==> config.mk <==
export PLATFORM = ihp-sg13g2
export DESIGN_NAME = pc_redirect_ctrl
export DESIGN_NICKNAME = d
export VERILOG_FILES = /design/src/rtl/pipe_ctrl_pkg.sv /design/src/rtl/pc_redirect_ctrl_perf_counter.sv /design/src/rtl/pc_redirect_ctrl.sv
export SDC_FILE = /design/constraint.sdc
export NUM_CORES = 1
export LEC_CHECK = 0
export ABC_AREA = 1
export BUFFER_PORTS_ARGS = -buffer_cell sg13g2_buf_2
export CAP_MARGIN = 30
export CORE_MARGIN = 25
export CORE_UTILIZATION = 56
export DETAILED_ROUTE_END_ITERATION = 12
export PLACE_DENSITY_LB_ADDON = 0.2
export SYNTH_ARGS = -nofsm -noshare
export SYNTH_HDL_FRONTEND = slang
export SYNTH_SLANG_ARGS = --single-unit
==> constraint.sdc <==
create_clock -name clk -period 2.4 [get_ports clk]
set_clock_uncertainty 0.1 [all_clocks]
set_input_delay 0.48 -clock clk [delete_from_list [all_inputs] [get_ports clk]]
set_output_delay 0.48 -clock clk [all_outputs]
set_load 0.01 [all_outputs]
==> src/rtl/pipe_ctrl_pkg.sv <==
// pipe_ctrl_pkg: shared state encoding, redirect source codes and datapath width.
package pipe_ctrl_pkg;
    localparam int XLEN = 32;
    localparam logic [1:0] S_IDLE     = 2'd0;
    localparam logic [1:0] S_REDIRECT = 2'd1;
    localparam logic [1:0] S_FLUSH    = 2'd2;
    localparam logic SRC_BRANCH = 1'b0;
    localparam logic SRC_TRAP   = 1'b1;
endpackage

==> src/rtl/pc_redirect_ctrl_perf_counter.sv <==
// perf_counter: free-running wrap-around event counter with synchronous clear.
module perf_counter #(
    parameter int CNT_W = 16
) (
    input  logic             clk,
    input  logic             rst,
    input  logic             inc,
    output logic [CNT_W-1:0] cnt
);
    always_ff @(posedge clk) begin
        if (rst) cnt <= '0;
        else if (inc) cnt <= cnt + CNT_W'(1);
    end
endmodule

==> src/rtl/pc_redirect_ctrl.sv <==
// pc_redirect_ctrl: arbitrates branch/trap redirects, hands one at a time to fetch,
// and holds pipeline flush for a fixed window after each accepted redirect.
module pc_redirect_ctrl
    import pipe_ctrl_pkg::*;
#(
    parameter int XLEN         = pipe_ctrl_pkg::XLEN,
    parameter int FLUSH_CYCLES = 2,
    parameter int CNT_W        = 16
) (
    input  logic             clk,
    input  logic             rst,
    input  logic             br_valid,
    input  logic [XLEN-1:0]  br_target,
    input  logic [XLEN-1:0]  br_pc,
    input  logic             trap_valid,
    input  logic [XLEN-1:0]  trap_target,
    input  logic             fetch_ready,
    output logic             redirect_valid,
    output logic [XLEN-1:0]  redirect_pc,
    output logic             redirect_src,
    output logic             flush_if_id,
    output logic             flush_id_ex,
    output logic             busy,
    output logic [XLEN-1:0]  last_br_pc,
    output logic [CNT_W-1:0] redirect_cnt,
    output logic [CNT_W-1:0] drop_cnt
);
    logic [1:0]      state, state_nxt;
    logic [3:0]      fcnt, fcnt_nxt;
    logic [XLEN-1:0] pc_nxt, br_pc_q, br_pc_nxt;
    logic            src_nxt, hs, drop;

    assign hs = (state == S_REDIRECT) && fetch_ready;

    always_ff @(posedge clk) begin
        if (rst) begin
            state        <= S_IDLE;
            fcnt         <= '0;
            redirect_pc  <= '0;
            redirect_src <= SRC_BRANCH;
            br_pc_q      <= '0;
            last_br_pc   <= '0;
        end else begin
            state        <= state_nxt;
            fcnt         <= fcnt_nxt;
            redirect_pc  <= pc_nxt;
            redirect_src <= src_nxt;
            br_pc_q      <= br_pc_nxt;
            if (hs && redirect_src == SRC_BRANCH) last_br_pc <= br_pc_q;
        end
    end

    // Bit 0 of every latched target is cleared (JALR alignment).
    always_comb begin
        state_nxt = state;
        fcnt_nxt  = fcnt;
        pc_nxt    = redirect_pc;
        src_nxt   = redirect_src;
        br_pc_nxt = br_pc_q;
        drop      = 1'b0;
        case (state)
            S_IDLE: begin
                drop = br_valid && trap_valid;
                if (trap_valid) begin
                    state_nxt = S_REDIRECT;
                    pc_nxt    = {trap_target[XLEN-1:1], 1'b0};
                    src_nxt   = SRC_TRAP;
                end else if (br_valid) begin
                    state_nxt = S_REDIRECT;
                    pc_nxt    = {br_target[XLEN-1:1], 1'b0};
                    src_nxt   = SRC_BRANCH;
                    br_pc_nxt = br_pc;
                end
            end
            S_REDIRECT: begin
                drop = br_valid;
                if (fetch_ready) begin
                    state_nxt = S_FLUSH;
                    fcnt_nxt  = 4'(FLUSH_CYCLES);
                end
                // A trap preempting a branch keeps us offering; an accepted branch still counts.
                if (trap_valid && redirect_src == SRC_BRANCH) begin
                    state_nxt = S_REDIRECT;
                    pc_nxt    = {trap_target[XLEN-1:1], 1'b0};
                    src_nxt   = SRC_TRAP;
                end
            end
            S_FLUSH: begin
                drop     = br_valid;
                fcnt_nxt = fcnt - 4'd1;
                if (trap_valid) begin
                    state_nxt = S_REDIRECT;
                    pc_nxt    = {trap_target[XLEN-1:1], 1'b0};
                    src_nxt   = SRC_TRAP;
                end else if (fcnt == 4'd1) begin
                    state_nxt = S_IDLE;
                end
            end
            default: state_nxt = S_IDLE;
        endcase
    end

    always_comb begin
        redirect_valid = state == S_REDIRECT;
        busy           = state != S_IDLE;
        flush_if_id    = busy;
        flush_id_ex    = busy;
    end

    perf_counter #(.CNT_W(CNT_W)) u_redirect_cnt (
        .clk(clk), .rst(rst), .inc(hs), .cnt(redirect_cnt)
    );

    perf_counter #(.CNT_W(CNT_W)) u_drop_cnt (
        .clk(clk), .rst(rst), .inc(drop), .cnt(drop_cnt)
    );
endmodule
==> results of run 1 <==
per-layer routing:
metal   global-route usage, %  wire, um
Metal3                   13.7     10500
Metal4                 0.0984       799
Metal5                      0         0
Metal2                   25.7     14600
where the power goes:
group | switching [mW] | internal, mW
logic | 0.585 | 0.370
registers | 0.129 | 3.51
clock network | 0.808 | 1.98
worst max-delay path, cell delays in order (launching register included):
cell and delay [ns]:
dfrbpq_1 0.27, nor2_1 0.11, nor2b_1 0.10, nand2b_1 0.05, nor2b_1 0.12, nand2_1 0.17, nor2_1 0.32, buf_1 0.22
buf_1 0.19, o21ai_1 0.10, a21oi_1 0.09
layout make-up:
| class | instances | area [um^2] |
|---|---|---|
| Fill cell | 762 | 3590 |
| Inverter | 96 | 535 |
| Multi-Input combinational cell | 395 | 3470 |
| Sequential cell | 134 | 6560 |
| Tie cell | 135 | 980 |
| Clock buffer | 49 | 1500 |
| Timing Repair Buffer | 262 | 2260 |
| Clock inverter | 6 | 32.7 |
sequential cells by signal (all words and copies together), names as in the netlist:
signal / cells
u_redirect_cnt.cnt: 16
state: 2
redirect_pc: 31
fcnt: 4
last_br_pc: 32
br_pc_q: 32
redirect_src: 1
u_drop_cnt.cnt: 16
Yosys cell counts, types with 2 or more instances:
| cell type | instances | share of area [%] |
|---|---|---|
| a21oi_1 | 134 | 11 |
| dfrbpq_1 | 134 | 60 |
| o21ai_1 | 99 | 8.2 |
| inv_1 | 95 | 4.7 |
| nand2_1 | 51 | 3.4 |
| buf_1 | 45 | 3.0 |
| nor2_1 | 43 | 2.8 |
| nor3_1 | 32 | 2.6 |
| nand3_1 | 7 | 0.58 |
| nor2b_1 | 7 | 0.58 |
| nor3_2 | 4 | 0.60 |
| and2_1 | 3 | 0.25 |
| nand2b_1 | 3 | 0.25 |
| nand4_1 | 3 | 0.30 |
| nand3b_1 | 2 | 0.23 |
| nor2_2 | 2 | 0.20 |
cell usage in the layout, fill, tap and decap left out:
cell type	n
a21oi_1	134
a22oi_1	1
and2_1	3
buf_1	62
buf_16	16
buf_2	200
buf_8	33
dfrbpq_1	134
inv_1	101
inv_8	1
nand2_1	51
nand2_2	1
nand2b_1	3
nand2b_2	1
nand3_1	7
nand3b_1	2
nand4_1	3
nor2_1	43
nor2_2	2
nor2b_1	7
nor2b_2	1
nor3_1	32
nor3_2	4
nor4_1	1
o21ai_1	99
tiehi	134
tielo	1
cells by family after synthesis:
group | Yosys count
AOI/OAI and AO/OA | 234
buffers and inverters | 144
DFF | 134
other | 2
and+or+nand+nor | 161
worst max-delay path by stage:
stage                                     start                                   to  depth (start not counted)
final                     state[1]$_SDFFE_PP0P_             br_pc_q[11]$_SDFFE_PP0P_                         10
after global routing      state[1]$_SDFFE_PP0P_             br_pc_q[11]$_SDFFE_PP0P_                         10
after CTS                 state[1]$_SDFFE_PP0P_             br_pc_q[11]$_SDFFE_PP0P_                         10
after detailed placement             trap_valid             br_pc_q[14]$_SDFFE_PP0P_                         12
after global placement               trap_valid             br_pc_q[11]$_SDFFE_PP0P_                         12
after floorplan                     fetch_ready  u_redirect_cnt.cnt[15]$_SDFFE_PP0P_                         10
through the flow:
| stage | power, mW | util (%) | std cells | worst slack [ns] | area, um^2 |
|---|---|---|---|---|---|
| 4_1_cts | 7.40 | 81.1 | 1077 | 0.387 | 15400 |
| 6_report | 7.38 | 81.1 | 1077 | 0.428 | 15400 |
| 3_5_place_dp | 4.60 | 72.9 | 1022 | 0.160 | 13800 |
| 3_3_place_gp | 4.57 | 72.9 | 1022 | 0.301 | 13800 |
| 5_1_grt | 7.66 | 81.1 | 1077 | 0.256 | 15400 |
| 2_1_floorplan | 4.16 | - | 808 | 0.632 | 11900 |
==> run summary, run 1 <==
worst slew pin tran - 0.332 ns
hold path cells - 3
post-synthesis xor/xnor area fraction - 0%
first-pass iteration count of the detailed router - 4
hold_ws - 0.176 ns
Synthesis Warnings - 1
DR vias - 5582
Wirelength per Cell - 24.0 um
Slew Viols, Final - 0
CTS hold repair buffers - 0
Post-Syn Area - 11000 um^2
postcts setup bufs - 0
vias in the first global route - 5576
H-Tree Depth - 5
largest net degree at the start of global routing - 17
predominant post-synthesis flop cell - dfrbpq_1
Simple-Gate Fraction of Synth Area - 12.3%
RSZ-0062 raised after global routing - no
Distinct cells, synth - 27
reg2reg path depth - 10
initial antenna violation count - 0
Core Rows - 36
GRT Residual Overflow - 0
Worst slew margin - 86.8%
GRT Overall Usage - 9.52%
Initial DRC Count - 376
# IOs - 202
clk root buf - buf_8
clock buffer depth - 3
Area growth, synth to finish - 40.1%
tap cells - 0
largest family of logic cells by synthesized area - compound AO/OA/AOI/OAI gates
PostCTS Resize Cnt - 0
critical path class - reg2reg
Clock Pin Slew Worst Setup and Hold Paths - 0.02 ns
first-pass GRT wire length - 38400 um
DR DRC count - 0
ratio of cells with drive above 1 in the final layout - 24.0%
die footprint - 36100 um^2
CTS tree - built
Core Area - 18900 um^2
CP required - 2.54 ns
clock period minus worst slack - 1.97 ns
WL final - 25900 um
failing checks - fanout limit
startpoint types - register
CTS Buf Count - 49
sequential fraction of the synthesis area - 59.9%
Initial Utilization - 57.9%
multiplexer area fraction after synthesis - 0%
syn avg cell area - 16.2 um^2
critical path arrival - 2.11 ns
worst hold path class - in2reg
dpl hpwl - 20300 um
Setup TNS Final - 0 ns
port bufs - 198
n_diodes - 0
status - complete, but fails checks
period utilization - 82.2%
Skew-Pair Late Insertion Delay - 0.36 ns
Peak Freq - 507 MHz
gpl congestion - 0.573
Hold Startpoint - br_pc[4]
final hold vios - 0
nets@finish - 1174
endpoints failing setup - 0
PD cells - 480 nW/um^2
cells after synthesis - 675
clk sink count - 134
drt via density - 5.18
max-fanout violation count - 1
max-cap viol count - 0
CP max FO - 8
crit end category - register
Die Ht - 190 um
antenna viol nets, final - 0
Hold EP - br_pc_q[4]$_SDFFE_PP0P_
R2R Path End - br_pc_q[11]$_SDFFE_PP0P_
Compound-Gate Fraction of Synth Area - 19.4%
Synth Register Bits - 134
R2R Setup Slk - 0.43 ns
Max IR drop VDD - 0.00604 V
Die W - 190 um
worst reg2reg path startpoint - state[1]$_SDFFE_PP0P_
leakage - 338 nW
No activity file was read; power rests on OpenSTA's default activity.
==> inputs of run 2 (changes only) <==
- CORE_UTILIZATION: 56 -> 47
- clock period: 2.4 -> 1.6 ns (I/O delays scaled with it)
==> run 2 against run 1 <==
The run still ends with fanout limit unresolved. Non-clock buffer count up 44. Core utilization is 12 points lower. Sequential share of layout area shrank 1.5 points. Final cell count is 4.1% higher. Die area is 14% higher. Critical path depth is 1 higher. Design area is 3.6% higher. Fmax rose by 28%. Critical endpoint is now u_redirect_cnt.cnt[14]$_SDFFE_PP0P_. Largest cell class unchanged. Largest power group unchanged.
==> run summary, run 2 (synthesis results as in run 1) <==
crit end category - register
Seq. cell area - 6570 um^2 (about the same)
endpoints failing setup - 0 (unchanged)
DR DRC count - 0 (unchanged)
fill count - 1154 (+51%)
critical path class - reg2reg
gpl congestion - 0.547 (-4.5%)
Net Switching - 2.28 mW (+50%)
port bufs - 198 (unchanged)
Multi-input gate area - 3490 um^2 (+0.63%)
Metal3 wire len - 10500 um (+0.50%)
GRT Residual Overflow - 0 (unchanged)
die footprint - 41100 um^2 (+14%)
Core Util, Final - 69.2% (-12 points)
initial antenna violation count - 0 (unchanged)
Core Area - 23000 um^2 (+21%)
antenna viol nets, final - 0 (unchanged)
CP max FO - 4 (-4)
period utilization - 96.5% (+14 points)
H-Tree Depth - 5 (unchanged)
PD cells - 704 nW/um^2 (+46%)
RSZ-0062 raised after global routing - yes
combinational power share - 14.1% (+1.2 points)
WL final - 25500 um (-1.5%)
leakage - 546 nW (+62%)
hold_ws - 0.0220 ns (-0.154 ns)
vias in the first global route - 5700 (+2.2%)
length of routed wiring on Metal2 - 14400 um (-1.5%)
startpoint types - register
DR vias - 5588 (+0.11%)
Die W - 203 um (+6.7%)
clock buffer depth - 3 (unchanged)
Max IR drop VDD - 0.0107 V (+77%)
tap cells - 0 (unchanged)
Hold Startpoint - br_pc[9]
status - complete, but fails checks
clk root buf - buf_8
first-pass GRT wire length - 37900 um (-1.3%)
Worst slew margin - 92.8% (+6.0 points)
Initial Utilization - 47.6% (-10 points)
switching portion of total power - 20.4% (-0.23 points)
Peak Freq - 648 MHz (+28%)
clock network fraction of total power - 37.2% (-0.6 points)
CP required - 1.75 ns (-0.79 ns)
GRT Overall Usage - 8.05% (-1.5 points)
biggest regs - br_pc_q: 32 flops, last_br_pc: 32 flops, redirect_pc: 31 flops
n_diodes - 0 (unchanged)
final hold vios - 0 (unchanged)
dpl hpwl - 20400 um (+0.34%)
non-filler instance count after layout - 1121 (+4.1%)
max-fanout violation count - 1 (unchanged)
failing checks - fanout limit
CTS tree - built
most common cell after layout, fill and taps aside - buf_2
Critical Path Source - state[1]$_SDFFE_PP0P_
Wirelength per Cell - 22.7 um (-5.4%)
worst reg2reg path startpoint - state[1]$_SDFFE_PP0P_
Core Rows - 40 (+11%)
worst slew pin tran - 0.182 ns (-0.150 ns)
CTS Buf Count - 49 (unchanged)
Reg power frac - 48.6% (-0.7 points)
Slew Viols, Final - 0 (unchanged)
family with the most delay on the worst path - simple AND/OR/NAND/NOR gates
Die Ht - 203 um (+6.7%)
critical path arrival - 1.69 ns (-0.42 ns)
Area growth, synth to finish - 45.2%
max-cap viol count - 0 (unchanged)
clock period minus worst slack - 1.54 ns (-0.429 ns)
highest-count cells in the layout ignoring fill and taps - 209 x buf_2, 134 x a21oi_1, 134 x tiehi
first-pass iteration count of the detailed router - 4 (unchanged)
Skew-Pair Late Insertion Delay - 0.37 ns (about the same)
ratio of cells with drive above 1 in the final layout - 25.8% (+1.7 points)
Int Power - 8.91 mW (+52%)
largest net degree at the start of global routing - 17 (unchanged)
Initial DRC Count - 289 (-23%)
Slowest-stage cell, CP - dfrbpq_2
Worst Path Buf+Inv - 3 (+1)
drt via density - 4.98 (-3.8%)
placed cells - 1053 (+3.0%)
Clock Pin Slew Worst Setup and Hold Paths - 0.02 ns (about the same)
Worst path max stage delay - 0.20 ns (-0.12 ns)
clk sink count - 134 (unchanged)
nets@finish - 1218 (+3.7%)
worst-path cell chain - inv_8 > nand3_1 > nor2_2 > nand4_1 > nor3_2 > nand4_1 > buf_2 > nor3_2 > buf_1 > o21ai_1 > nor2b_1
worst hold path class - in2reg
DR WL Metal4 - 562 um (-30%)
# IOs - 202 (unchanged)
run 2: cell types whose count changed in the layout (fill, tap and decap cells not counted), sizes merged:
cell         before  now
dlygate4sd3       0    4
buf             311  351
run 2: path summary, 6_finish.rpt:
check / to / slack [ns] / cells past startpoint
setup / recovery: u_redirect_cnt.cnt[14]$_SDFFE_PP0P_ / 0.06 / 11
hold / removal: br_pc_q[9]$_SDFFE_PP0P_ / 0.02 / 3
setup reg to reg: u_redirect_cnt.cnt[14]$_SDFFE_PP0P_ / 0.06 / 11
hold reg to reg: last_br_pc[9]$_SDFFE_PP0P_ / 0.18 / 2
run 2: what timing repair did:
action	CTS	global route
resized for setup	0	15
hold endpoints to repair	2	2
setup endpoints to repair	0	70
setup buffers	0	10
hold buffers	2	2
run 2: worst min-delay path, delay by kind of cell:
family,cells,cell delay [ns]
buf+inv,2,0.09
compound gates,1,0.05
run 2: through the flow:
step	cell area [um^2]	TNS, ns	setup WS (ns)	power, mW
after floorplan	11900	-0.00822	-0.00822	6.24
after CTS	15700	0	0.0372	11.2
after global placement	14200	-0.0194	-0.0194	6.97
after global routing	15900	-0.188	-0.0737	11.6
after detailed placement	14200	-0.404	-0.0624	7.01
final	15900	0	0.0567	11.2
run 2: cell type report:
type | count | share of cell area, %
clock buffers | 49 | 9.45
flip-flops and latches | 134 | 41.3
tie cells | 135 | 6.16
clock inverters | 6 | 0.205
repair buffers | 306 | 17.6
multi-input cells | 395 | 22.0
inverters | 96 | 3.38
run 2: routing by layer:
layer	up-vias	part of all wire, %	GRT usage, %
Metal1	3090	-	-
Metal2	2425	57	20.8
Metal3	73	41	12.3
Metal4	0	2.2	0
Metal5	-	0	0
run 2: power groups by stage:
stage	logic, mW	registers, mW	clock network (mW)
5_1_grt	1.76	5.48	4.39
3_3_place_gp	1.50	5.46	0
4_1_cts	1.54	5.45	4.23
3_5_place_dp	1.53	5.48	0
2_1_floorplan	0.731	5.51	0
6_report	1.58	5.44	4.17
==> inputs of run 3 (changes only) <==
- CORE_UTILIZATION: 47 -> 40
==> run 3 against run 2 <==
The run still ends with fanout limit unresolved. Die area grew 13%. Design area grew 1.2%. Total power grew 0.65%. Combinational power grew 6%. Register-to-register slack is essentially flat. Critical path depth is the same. Clock-buffer cell count is the same. Worst setup slack gained 0.00089 ns. Sequential share of layout area shrank 0.48 points. Via count shrank 1.7%. Largest power group unchanged. Highest routed layer is now Metal5.
==> run summary, run 3 (synthesis results as in run 1) <==
status - complete, but fails checks
failing checks - fanout limit
CP max FO - 5 (+1)
worst slew pin tran - 0.270 ns (+0.0886 ns)
clock buffer depth - 3 (unchanged)
Setup TNS Final - 0 ns (unchanged)
first-pass GRT wire length - 38300 um (+0.85%)
Initial Utilization - 41.0% (-6.7 points)
Worst Path Buf+Inv - 2 (-1)
DR vias - 5491 (-1.7%)
period utilization - 96.4% (about the same)
Wirelength per Cell - 22.7 um (-0.12%)
hold path cells - 3 (unchanged)
Core Rows - 43 (+7.5%)
gpl congestion - 0.547 (about the same)
highest-count cells in the layout ignoring fill and taps - 210 x buf_2, 134 x tiehi, 133 x a21oi_1
clk root buf - buf_8
Initial DRC Count - 213 (-26%)
die footprint - 46500 um^2 (+13%)
H-Tree Depth - 5 (unchanged)
n_diodes - 0 (unchanged)
clock period minus worst slack - 1.54 ns (-0.000886 ns)
ratio of cells with drive above 1 in the final layout - 26.8% (+1.1 points)
worst hold path class - in2reg
most common cell after layout, fill and taps aside - buf_2
placed cells - 1043 (-0.95%)
Slew Viols, Final - 0 (unchanged)
reg2reg path depth - 11 (unchanged)
Final WS setup - 0.0576 ns (+0.000886 ns)
Hold Startpoint - br_pc[23]
total power - 11.3 mW (+0.65%)
DR DRC count - 0 (unchanged)
critical path class - reg2reg
Peak Freq - 648 MHz (about the same)
R2R Setup Slk - 0.06 ns (about the same)
PD cells - 700 nW/um^2 (-0.54%)
Die Ht - 216 um (+6.3%)
worst reg2reg path startpoint - state[1]$_SDFFE_PP0P_
drt via density - 4.91 (-1.5%)
CP required - 1.75 ns (about the same)
Die W - 216 um (+6.3%)
Slowest-stage cell, CP - dfrbpq_2
Area growth, synth to finish - 46.9%
first-pass iteration count of the detailed router - 4 (unchanged)
tap cells - 0 (unchanged)
clk sink count - 134 (unchanged)
RSZ-0062 raised after global routing - yes
nets@finish - 1215 (-0.25%)
GRT Residual Overflow - 0 (unchanged)
GRT Overall Usage - 7.33% (-0.72 points)
Core Area - 26800 um^2 (+16%)
post-place setup slack - -0.0869 ns (-0.0245 ns)
largest net degree at the start of global routing - 17 (unchanged)
WL final - 25400 um (-0.39%)
vias in the first global route - 5845 (+2.5%)
final hold vios - 0 (unchanged)
Hold EP - br_pc_q[23]$_SDFFE_PP0P_
Worst path max stage delay - 0.23 ns (+0.03 ns)
Max IR drop VDD - 0.00694 V (-35%)
worst-path cell chain - inv_8 > nand3_1 > nor2_2 > nand4_1 > nor3_2 > nand4_1 > buf_2 > nor3_2 > nand2_2 > nand2b_2 > nor2b_2
biggest regs - br_pc_q: 32 flops, last_br_pc: 32 flops, redirect_pc: 31 flops
leakage - 769 nW (+41%)
# IOs - 202 (unchanged)
dpl hpwl - 20300 um (-0.27%)
initial antenna violation count - 0 (unchanged)
endpoints failing setup - 0 (unchanged)
CTS tree - built
max-fanout violation count - 1 (unchanged)
antenna viol nets, final - 0 (unchanged)
max-cap viol count - 0 (unchanged)
Skew-Pair Late Insertion Delay - 0.36 ns (about the same)
critical path arrival - 1.69 ns (about the same)
crit end category - register
R2R Path End - u_redirect_cnt.cnt[15]$_SDFFE_PP0P_
CTS Buf Count - 49 (unchanged)
Clock Pin Slew Worst Setup and Hold Paths - 0.03 ns (about the same)
family with the most delay on the worst path - simple AND/OR/NAND/NOR gates
fill count - 1468 (+27%)
Worst slew margin - 89.2% (-3.5 points)
port bufs - 198 (unchanged)
non-filler instance count after layout - 1118 (-0.27%)
startpoint types - register
run 3: cell types whose count changed in the layout (fill, tap and decap cells not counted), moves of 3 or more:
cell           change
buf_1             -22
buf_4              +4
buf_8              +3
dlygate4sd3_1     +10
run 3: cell type report:
cell class                 instances  area [um^2]  area share (%)
tie                              135          980            6.09
timing repair buffer             303         2980            18.5
clock inverter                     6         32.7           0.203
inverter                          96          537            3.34
multi-input combinational        395         3500            21.7
sequential                       134         6570            40.8
clock buffer                      49         1500            9.34
run 3: timing repair:
action / CTS / global route
setup endpoints to repair: 0 / 67
setup buffers: 0 / 6
hold buffers: 13 / 1
gates resized for setup: 0 / 17
hold endpoints to repair: 13 / 1
run 3: per-layer routing:
metal	routed length, um	part of all wire, %	track usage [%]	vias up
Metal1	-	-	-	3072
Metal2	14000	55	18.1	2367
Metal3	10800	42	11.6	50
Metal4	643	2.5	0.315	2
Metal5	6	0.024	0	-
run 3: power by group:
group          internal (mW)  switching, mW  total, mW
sequential              5.26          0.177       5.44
combinational          0.751          0.918       1.67
clock                   2.97           1.19       4.16
total                   8.98           2.29       11.3
run 3: worst reg2reg max path, stage by stage, from the launching register on:
cell and delay, ns:
dfrbpq_2 0.23, inv_8 0.03, nand3_1 0.12, nor2_2 0.12, nand4_1 0.15, nor3_2 0.12, nand4_1 0.11, buf_2 0.12
nor3_2 0.13, nand2_2 0.08, nand2b_2 0.03, nor2b_2 0.09
run 3: worst max-delay path by stage:
| stage | startpoint | endpoint | slack, ns | cells after the start |
|---|---|---|---|---|
| after floorplan | fetch_ready | u_redirect_cnt.cnt[15]$_SDFFE_PP0P_ | -0.008 | 10 |
| after CTS | state[1]$_SDFFE_PP0P_ | u_redirect_cnt.cnt[15]$_SDFFE_PP0P_ | 0.02 | 11 |
| final | state[1]$_SDFFE_PP0P_ | u_redirect_cnt.cnt[15]$_SDFFE_PP0P_ | 0.06 | 11 |
| after global routing | state[1]$_SDFFE_PP0P_ | u_redirect_cnt.cnt[15]$_SDFFE_PP0P_ | -0.06 | 11 |
| after global placement | fetch_ready | u_redirect_cnt.cnt[15]$_SDFFE_PP0P_ | -0.07 | 11 |
| after detailed placement | fetch_ready | u_redirect_cnt.cnt[15]$_SDFFE_PP0P_ | -0.09 | 11 |
run 3: metrics by stage:
step	hold WS (ns)	util, %	cell area, um^2
floorplan	0.189	-	11900
global placement	0.175	53.2	14200
detailed placement	0.180	53.2	14200
CTS	0.000867	59.7	16000
global route	0.00660	60.2	16100
finish	0.0245	60.2	16100
